==> src/rtl/mult_unit.sv <==
// -----------------------------------------------------------------------------
// mult_unit
//
// Iterative RV64M multiplier (MUL, MULH, MULHSU, MULHU, MULW). Accepts one
// sourced operation through a valid/ready handshake, retires BITS_PER_CYCLE
// multiplier bits per BUSY cycle, spends one FIX cycle on sign fix-up and
// result selection, then holds the tagged result in DONE until it is taken.
// One operation in flight at a time; flush kills it.
//
// Ports
//   clk        in   clock, rising edge
//   resetn     in   asynchronous active-low reset
//   in_data    in   packed sourced op, LSB first:
//                     [63:0]                      d1  (rs1)
//                     [127:64]                    d2  (rs2)
//                     [128 +: PREG_W]             dst (destination preg)
//                     [128+PREG_W +: PC_W]        pc
//                     [128+PREG_W+PC_W]           valid
//   in_op      in   000 MUL, 001 MULH, 010 MULHSU, 011 MULHU, 100 MULW,
//                   101..111 reserved (result 0)
//   in_ready   out  unit can accept this cycle
//   flush      in   kill any in-flight or pending operation
//   out_valid  out  result available
//   out_ready  in   consumer takes result
//   out_data   out  64-bit result
//   out_dst    out  destination physical register of the result
//   out_pc     out  PC of the producing instruction
// -----------------------------------------------------------------------------
module mult_unit #(
    parameter int unsigned BITS_PER_CYCLE = 4,
    parameter int unsigned PREG_W         = 7,
    parameter int unsigned PC_W           = 64
) (
    input  logic                           clk,
    input  logic                           resetn,
    input  logic [PC_W+PREG_W+128:0]       in_data,
    input  logic [2:0]                     in_op,
    output logic                           in_ready,
    input  logic                           flush,
    output logic                           out_valid,
    input  logic                           out_ready,
    output logic [63:0]                    out_data,
    output logic [PREG_W-1:0]              out_dst,
    output logic [PC_W-1:0]                out_pc
);

    localparam int unsigned N     = 64 / BITS_PER_CYCLE;
    localparam int unsigned CNT_W = $clog2(N);

    typedef enum logic [1:0] {
        S_IDLE,
        S_BUSY,
        S_FIX,
        S_DONE
    } state_t;

    typedef enum logic [2:0] {
        OP_MUL    = 3'b000,
        OP_MULH   = 3'b001,
        OP_MULHSU = 3'b010,
        OP_MULHU  = 3'b011,
        OP_MULW   = 3'b100
    } op_t;

    // ------------------------------------------------------------------
    // Input field extraction
    // ------------------------------------------------------------------
    logic              in_valid;
    logic [63:0]       in_d1;
    logic [63:0]       in_d2;
    logic [PREG_W-1:0] in_dst;
    logic [PC_W-1:0]   in_pc;

    assign in_d1    = in_data[63:0];
    assign in_d2    = in_data[127:64];
    assign in_dst   = in_data[128 +: PREG_W];
    assign in_pc    = in_data[128+PREG_W +: PC_W];
    assign in_valid = in_data[128+PREG_W+PC_W];

    // ------------------------------------------------------------------
    // State
    // ------------------------------------------------------------------
    state_t            state_q,    state_d;
    logic [CNT_W-1:0]  count_q,    count_d;
    logic [127:0]      acc_q,      acc_d;
    logic [63:0]       mcand_q,    mcand_d;
    logic [63:0]       mplier_q,   mplier_d;
    logic              neg_q,      neg_d;
    logic [2:0]        op_q,       op_d;
    logic [PREG_W-1:0] dst_q,      dst_d;
    logic [PC_W-1:0]   pc_q,       pc_d;
    logic [63:0]       out_data_q, out_data_d;

    logic accept;

    assign in_ready  = (state_q == S_IDLE) || ((state_q == S_DONE) && out_ready);
    assign accept    = in_valid && in_ready && !flush;
    assign out_valid = (state_q == S_DONE);
    assign out_data  = out_data_q;
    // dst/pc only change on accept, which always leaves DONE, so they are
    // stable for the whole time out_valid is high.
    assign out_dst   = dst_q;
    assign out_pc    = pc_q;

    // ------------------------------------------------------------------
    // Operand preparation: magnitudes and result sign
    // ------------------------------------------------------------------
    logic        rs1_signed;
    logic        rs2_signed;
    logic [63:0] opa;
    logic [63:0] opb;
    logic        sign_a;
    logic        sign_b;
    logic [63:0] mag_a;
    logic [63:0] mag_b;

    always_comb begin
        rs1_signed = (in_op == OP_MUL) || (in_op == OP_MULH) || (in_op == OP_MULHSU);
        rs2_signed = (in_op == OP_MUL) || (in_op == OP_MULH);
        opa        = in_d1;
        opb        = in_d2;
        if (in_op == OP_MULW) begin
            // Low 32 bits of a product do not depend on operand signedness.
            opa        = {32'b0, in_d1[31:0]};
            opb        = {32'b0, in_d2[31:0]};
            rs1_signed = 1'b0;
            rs2_signed = 1'b0;
        end
        sign_a = rs1_signed && opa[63];
        sign_b = rs2_signed && opb[63];
        mag_a  = sign_a ? (64'd0 - opa) : opa;
        mag_b  = sign_b ? (64'd0 - opb) : opb;
    end

    // ------------------------------------------------------------------
    // One radix-2^BITS_PER_CYCLE partial product per BUSY cycle
    // ------------------------------------------------------------------
    logic [127:0] pp;
    logic [127:0] pp_shifted;
    logic [6:0]   shamt;

    always_comb begin
        pp = '0;
        for (int unsigned i = 0; i < BITS_PER_CYCLE; i++) begin
            if (mplier_q[i]) begin
                pp = pp + (128'(mcand_q) << i);
            end
        end
        shamt      = 7'(count_q * BITS_PER_CYCLE);
        pp_shifted = pp << shamt;
    end

    // ------------------------------------------------------------------
    // Sign fix-up and result selection (used in FIX)
    // ------------------------------------------------------------------
    logic [127:0] prod;
    logic [63:0]  result;

    always_comb begin
        prod = neg_q ? (128'd0 - acc_q) : acc_q;
        case (op_q)
            OP_MUL:                       result = prod[63:0];
            OP_MULH, OP_MULHSU, OP_MULHU: result = prod[127:64];
            OP_MULW:                      result = {{32{prod[31]}}, prod[31:0]};
            default:                      result = '0;
        endcase
    end

    // ------------------------------------------------------------------
    // Next-state logic
    // ------------------------------------------------------------------
    always_comb begin
        state_d    = state_q;
        count_d    = count_q;
        acc_d      = acc_q;
        mcand_d    = mcand_q;
        mplier_d   = mplier_q;
        neg_d      = neg_q;
        op_d       = op_q;
        dst_d      = dst_q;
        pc_d       = pc_q;
        out_data_d = out_data_q;

        if (flush) begin
            state_d = S_IDLE;
            count_d = '0;
        end else begin
            case (state_q)
                S_BUSY: begin
                    acc_d    = acc_q + pp_shifted;
                    mplier_d = mplier_q >> BITS_PER_CYCLE;
                    if (count_q == CNT_W'(N - 1)) begin
                        state_d = S_FIX;
                        count_d = '0;
                    end else begin
                        count_d = count_q + CNT_W'(1);
                    end
                end
                S_FIX: begin
                    out_data_d = result;
                    state_d    = S_DONE;
                end
                S_DONE: begin
                    if (!accept && out_ready) begin
                        state_d = S_IDLE;
                    end
                end
                default: ;
            endcase

            // Accept is only possible in IDLE, or in DONE with out_ready.
            if (accept) begin
                state_d  = S_BUSY;
                count_d  = '0;
                acc_d    = '0;
                mcand_d  = mag_a;
                mplier_d = mag_b;
                neg_d    = sign_a ^ sign_b;
                op_d     = in_op;
                dst_d    = in_dst;
                pc_d     = in_pc;
            end
        end
    end

    // ------------------------------------------------------------------
    // Registers
    // ------------------------------------------------------------------
    always_ff @(posedge clk or negedge resetn) begin
        if (!resetn) begin
            state_q    <= S_IDLE;
            count_q    <= '0;
            acc_q      <= '0;
            mcand_q    <= '0;
            mplier_q   <= '0;
            neg_q      <= 1'b0;
            op_q       <= '0;
            dst_q      <= '0;
            pc_q       <= '0;
            out_data_q <= '0;
        end else begin
            state_q    <= state_d;
            count_q    <= count_d;
            acc_q      <= acc_d;
            mcand_q    <= mcand_d;
            mplier_q   <= mplier_d;
            neg_q      <= neg_d;
            op_q       <= op_d;
            dst_q      <= dst_d;
            pc_q       <= pc_d;
            out_data_q <= out_data_d;
        end
    end

endmodule

==> config.mk <==
export PLATFORM = ihp-sg13g2
export DESIGN_NAME = mult_unit
export DESIGN_NICKNAME = d
export VERILOG_FILES = /design/src/rtl/mult_unit.sv
export SDC_FILE = /design/constraint.sdc
export NUM_CORES = 2
export LEC_CHECK = 0
export BUFFER_PORTS_ARGS = -buffer_cell sg13g2_buf_1
export CAP_MARGIN = 15
export CORE_MARGIN = 24
export CORE_UTILIZATION = 60
export DETAILED_ROUTE_END_ITERATION = 16
export HOLD_SLACK_MARGIN = 0.05
export PLACE_DENSITY = 0.85
export SETUP_SLACK_MARGIN = 0.05
export SYNTH_ARGS = -nofsm -noshare
export SYNTH_HDL_FRONTEND = slang
export SYNTH_SLANG_ARGS = --single-unit
==> constraint.sdc <==
create_clock -name clk -period 10.8 [get_ports clk]
set_clock_uncertainty 0.05 [all_clocks]
set_input_delay 0.54 -clock clk [delete_from_list [all_inputs] [get_ports clk]]
set_output_delay 0.54 -clock clk [all_outputs]
set_load 0.005 [all_outputs]
# After elaboration in Yosys (flattened, before gate mapping)

Index checks and enable logic that the tools add are counted.

Register bits after elaboration: 401
Bits in latches: 0
RAM bits: 0
Memory bits (read-only): 0
Bits of input ports: 207
Output and inout port bits: 137
Logic and storage cells: 81
Memories: 0

Add/subtract/negate cells: 8
$mul: 0
Div/mod/pow operators: 0
Magnitude comparators: 0
Equality and inequality tests: 13
Shift operators: 1
Mux-type cells: 25
Bitwise operators: 2
Reductions and logical operators: 22

Operators by type and width:

| kind                      | number |
|---|---|
| $mux W128                 | 6 |
| $mux W64                  | 7 |
| $pmux W64 S3              | 1 |
| $add A128 B128 Y128       | 1 |
| $add A128 B65 Y128        | 1 |
| $add A128 B66 Y128        | 1 |
| $add A128 B67 Y128        | 1 |
| $shl A128 B6 Y128         | 1 |
| $sub A1 B128 Y128 const A | 1 |
| $sub A1 B64 Y64 const A   | 2 |
| $mux W4                   | 4 |
| $eq A3 B2 Y1 const B      | 3 |
| $mux W2                   | 4 |
| $eq A3 B1 Y1 const B      | 2 |
| $eq A3 B3 Y1 const B      | 2 |
| $logic_and A1 B1 Y1       | 6 |
| $logic_not A3 Y1          | 2 |
| $pmux W2 S3               | 1 |
| $reduce_and A2 Y1         | 3 |
| $reduce_bool A5 Y1        | 1 |
| $add A4 B1 Y4 const B     | 1 |
| $eq A2 B2 Y1 const B      | 2 |
| $eq A4 B4 Y1 const B      | 1 |
| $ne A4 B2 Y1 const B      | 1 |
| other kinds (12)          | 16 |

# Depth between registers and ports, before layout

Depth after elaboration: 11
Mapped depth: 83
Gate-level depth less buffers: 57

# Worst setup path after synthesis

OpenSTA, ideal clock, no wires.

Kind: reg2reg
From: reg mcand_q[1]
To: reg acc_q[126]
Setup time: 0.127 ns
Arrival: 8.157 ns
Data required time: 10.623 ns
Slack: 2.466 ns
Cell stages (with the launch flop): 78
Buffers on the path: 20
Period minus slack after synthesis: 8.334 ns
Cells stage by stage: dfrbpq_1 -> buf_8 -> a21o_1 -> buf_8 -> a22oi_1 -> buf_4 -> o21ai_1 -> buf_8 -> nand3_1 -> buf_4 -> mux2_1 -> a221oi_1 -> buf_2 -> buf_8 -> a221oi_1 -> and3_1 -> a21o_1 -> buf_1 -> [... 42 more ...] -> o21ai_1 -> a21o_2 -> a221oi_1 -> o21ai_1 -> a21o_1 -> a22oi_1 -> o21ai_1 -> a21oi_1 -> or3_1 -> buf_2 -> nand2_1 -> a21o_2 -> a21oi_2 -> or2_1 -> buf_4 -> nor4_1 -> nor2b_1 -> a22oi_1

Word-level cells in the longest chain between the ends: 11

Ends and longest elaborated chain:

| element                  | line | RTL |
|---|---|---|
| start: declaration       | 86   | `logic [63:0] mcand_q, mcand_d;` |
| start signal: assignment | 245  | `mcand_q <= mcand_d;` |
| $mux W64                 | 145  | `if (mplier_q[i]) begin` |
| $add A128 B65 Y128       | 146  | `pp = pp + (128'(mcand_q) << i);` |
| $mux W128                | 145  |  |
| $add A128 B66 Y128       | 146  |  |
| $mux W128                | 145  |  |
| $add A128 B67 Y128       | 146  |  |
| $mux W128 *              | 145  |  |
| $shl A128 B6 Y128 *      | 150  | `pp_shifted = pp << shamt;` |
| $add A128 B128 Y128 *    | 190  | `acc_d = acc_q + pp_shifted;` |
| $mux W128 *              | 188  | `case (state_q)` |
| $mux W128 *              | 212  | `if (accept) begin` |
| end signal: assignment   | 233  | `acc_q <= '0;` |
| end signal: assignment   | 244  | `acc_q <= acc_d;` |
| end: declaration         | 85   | `logic [127:0] acc_q, acc_d;` |

Mark *: on every way between the ends. The rest lies on a longest branch, timed or not. The select of a mux whose other input is x is not followed.
A chain may end at the register's enable or synchronous reset.

# Final worst setup path

From: reg mplier_q[0]
To: reg acc_q[125]

Word-level cells in the longest chain between the ends: 11

Ends and longest elaborated chain:

| element                  | line | RTL |
|---|---|---|
| start: declaration       | 87   | `logic [63:0] mplier_q, mplier_d;` |
| start signal: assignment | 246  | `mplier_q <= mplier_d;` |
| $mux W64 *               | 145  |  |
| $add A128 B65 Y128       | 146  |  |
| $mux W128 *              | 145  |  |
| $add A128 B66 Y128       | 146  |  |
| $mux W128 *              | 145  |  |
| $add A128 B67 Y128       | 146  |  |
| $mux W128 *              | 145  |  |
| $shl A128 B6 Y128 *      | 150  |  |
| $add A128 B128 Y128 *    | 190  |  |
| $mux W128 *              | 188  |  |
| $mux W128 *              | 212  |  |

Marked as above.

==> results.json <==
{
  "status": "complete, no violations",
  "port_buffers": 343,
  "peakVddDrop_mv": 7.455,
  "syn_inst": 11070,
  "overflow": 0,
  "cp.required_ns": 10.94,
  "place_congestion": 0.6338,
  "synth-simple-area-share": 0.3302,
  "cp_common_cell": "o21ai_1",
  "hold_end": "mcand_q[25]$_DFFE_PN0P_",
  "worstHoldStart": "mcand_q[25]$_DFFE_PN0P_",
  "crit_type": "reg -> reg",
  "clk_latency_ns": 0.34,
  "fin_area_mm2": 0.1234,
  "muxShareOfSynthArea": 0.04662,
  "tap_cells": 0,
  "endpoint_kind": "flip-flop",
  "wl_per_cell_um": 30.71,
  "metal3_length_mm": 141.7,
  "antenna_cells": 0,
  "ys_ff_latch": 401,
  "grt_pass1_wl_mm": 505.8,
  "max-cap-violations": 0,
  "r2r_setup_slack_ns": 0.33,
  "synth_compound_area_frac": 0.2397,
  "p_switching_w": 0.005031,
  "path_clk_slew_ns": 0.03,
  "num_rows": 120,
  "synth_xor_area_frac": 0.07298,
  "grt_max_degree": 9,
  "drv_fanout": 0,
  "cp_slowest_stage_delay_ns": 0.33,
  "ios": 344,
  "root_buffer": "buf_16",
  "arrival_ns": 10.61,
  "dpl.hpwl_mm": 277.8,
  "syn_avg_cell_area_um2": 11.41,
  "die_area_mm2": 0.2569,
  "power.share.sequential": 0.241,
  "nets": 11160,
  "yosysSeqAreaShare": 0.1555,
  "clockBufferDepth": 3,
  "ys_types": 47,
  "wl_mm": 336.7,
  "cts_tree": "built",
  "antenna_found_initial": 0,
  "post-route-min-period_ns": 10.47,
  "drv_slew": 0,
  "setup_viol": 0,
  "grt_use_total": 0.1591,
  "vias": 83010,
  "intPower_w": 0.005626,
  "cts.sinks": 401,
  "rr_endpoint": "acc_q[125]$_DFFE_PN0P_",
  "relSlewSlack": 0.6683,
  "hold_depth": 2,
  "switching_share": 0.4718,
  "area_growth_pct": -2.287,
  "drc": 0,
  "fin_util": 0.5936,
  "power.leakage_nw": 5854,
  "synth.net_count": 11280,
  "via_per_inst": 7.573,
  "reg2reg_depth": 67,
  "drtIter0Drc": 9631,
  "fin_crit_sh": 0.9697,
  "htree_levels": 3,
  "grt_pass1_vias": 73620,
  "yosysWarningCount": 1,
  "fmax_ghz": 0.09549,
  "die_x_um": 506.8,
  "crit_path_max_fanout": 8,
  "synth_comb_area_leader": "simple AND/OR/NAND/NOR gates",
  "tightest_slew_ns": 0.8318,
  "dpl_cell_area_mm2": 0.1185,
  "cp-start-kind": "flip-flop",
  "netlist_area_mm2": 0.1263,
  "die_h_um": 506.8,
  "finalHoldViolations": 0,
  "timing.rr.start": "mplier_q[0]$_DFFE_PN0P_",
  "core-area_mm2": 0.2079,
  "drive_gt1_frac": 0.03293,
  "ant_nets": 0,
  "p_comb_frac": 0.629,
  "cpMaxStageDelayCell": "a221oi_1",
  "power_density_mw_per_mm2": 86.39,
  "cts_buffers": 60,
  "clkPwrFrac": 0.130,
  "firstDrtPassIters": 5,
  "hp-class": "reg -> reg",
  "drt-metal2-wl_mm": 142.6,
  "start_util": 0.6075,
  "wl_metal4_mm": 48.97
}
## synthesized netlist by cell type (all sizes together)
cell,number,area [um^2]
buf,1730,17650
a21o,338,4300
mux2,274,4973
or4,57,827.4
a221oi,303,4398
nand3b,83,1054
or2,175,1595
mux4,24,914.5
nand3,402,3647
nor2b,133,1221
nand4,213,2319
inv,329,1901
and2,287,2604
nor4,173,2134
nor3,372,3491
dlygate4sd2,2,29.03
a21oi,806,7568
nand2,1267,9250
and3,100,1270
dfrbpq,401,19640
or3,86,1096
xnor2,497,7214
nor2,1097,8034
nand2b,223,2056
o21ai,1189,10790
xor2,138,2003
a22oi,297,3222
and4,76,1105
## routing by layer
layer	up-vias	global-route usage	share of wire
Metal1	37860	-	-
Metal4	399	0.02708	0.15
Metal2	37590	0.3774	0.42
Metal3	7165	0.2451	0.42
Metal5	-	0.001545	0.010
## worst max path at each step
stage	startpoint	end	slack, ns	cells after the start
2_1_floorplan	mcand_q[1]$_DFFE_PN0P_	acc_q[126]$_DFFE_PN0P_	2.47	77
3_3_place_gp	mplier_q[0]$_DFFE_PN0P_	acc_q[121]$_DFFE_PN0P_	0.33	61
3_5_place_dp	mplier_q[0]$_DFFE_PN0P_	acc_q[121]$_DFFE_PN0P_	-0.03	61
4_1_cts	mplier_q[0]$_DFFE_PN0P_	acc_q[125]$_DFFE_PN0P_	0.06	62
5_1_grt	mplier_q[0]$_DFFE_PN0P_	acc_q[126]$_DFFE_PN0P_	-0.08	72
6_report	mplier_q[0]$_DFFE_PN0P_	acc_q[125]$_DFFE_PN0P_	0.33	67
## metrics by stage
step | power [W] | worst slack (ns) | instances | hold slack, ns | TNS, ns
after floorplan | 0.007868 | 2.466 | 11070 | 0.2134 | 0
after global placement | 0.008573 | 0.3281 | 10700 | 0.2228 | 0
after detailed placement | 0.008800 | -0.02999 | 10700 | 0.2262 | -0.04025
after CTS | 0.01020 | 0.06064 | 10770 | 0.2250 | 0
after global routing | 0.01120 | -0.08436 | 10960 | 0.2030 | -0.2481
final | 0.01066 | 0.3276 | 10960 | 0.2310 | 0
## registers in the layout, indices dropped and copies added (netlist names), 2 cells and up
register  flops
mcand_q      64
out_dst       7
mplier_q     64
count_q       4
out_pc       64
state_q       2
op_q          3
out_data     64
acc_q       128
## cells in the final DEF, fill, tap and decap left out, drive strengths merged, types with 83 or more instances in the layout
master  netlist  final
a22oi       297    297
a21o        338    338
nand3b       83     83
nor3        372    372
nand3       402    402
xor2        138    138
and3        100    100
nor2       1097   1097
or3          86     86
inv         329    330
a221oi      303    303
nor2b       133    133
dfrbpq      401    401
xnor2       497    497
o21ai      1189   1189
nand4       213    213
nor4        173    173
nand2b      223    223
a21oi       806    806
nand2      1267   1267
and2        287    287
or2         175    175
buf        1730   1621
mux2        274    274
## area by class of cell
cell class / count / area (um^2)
clock buffer: 66 / 2994
sequential: 401 / 19640
inverter: 329 / 1901
fill: 11630 / 84500
clock inverter: 1 / 5.443
timing repair buffer: 1555 / 11530
multi-input combinational: 8610 / 87350
## worst max-delay path, delay by kind of cell (launching register included)
family                 cells  cell delay, ns
flip-flops                 1            0.26
multiplexers               1            0.28
XOR/XNOR                   2            0.32
AND/OR/NAND/NOR           13            1.87
AO/OA/AOI/OAI             40            5.80
buffers and inverters     11            1.73
## power by group through the flow
stage | Sequential [W] | Combinational, W | Clock, W
4_1_cts | 0.00256 | 0.00626 | 0.00138
3_5_place_dp | 0.00257 | 0.00623 | 0
2_1_floorplan | 0.00242 | 0.00545 | 0
6_report | 0.00257 | 0.00671 | 0.00139
3_3_place_gp | 0.00256 | 0.00601 | 0
5_1_grt | 0.00259 | 0.00717 | 0.00144
## repair_timing
action,CTS,global route
gates cloned,0,0
setup buffers,1,194
endpoints found under the setup margin,5,19
gates resized for setup,3,54
hold buffers,0,0
pin swaps,2,98
## cell families (layout without fill, tap and decap cells)
group,Yosys count,count (layout)
buffers and inverters,2061,1951
multiplexers,298,298
AND/OR/NAND/NOR,4744,4744
flip-flops,401,401
AO/OA/AOI/OAI,2933,2933
XOR/XNOR,635,635
Note: power is estimated with default switching activity, not from simulation.
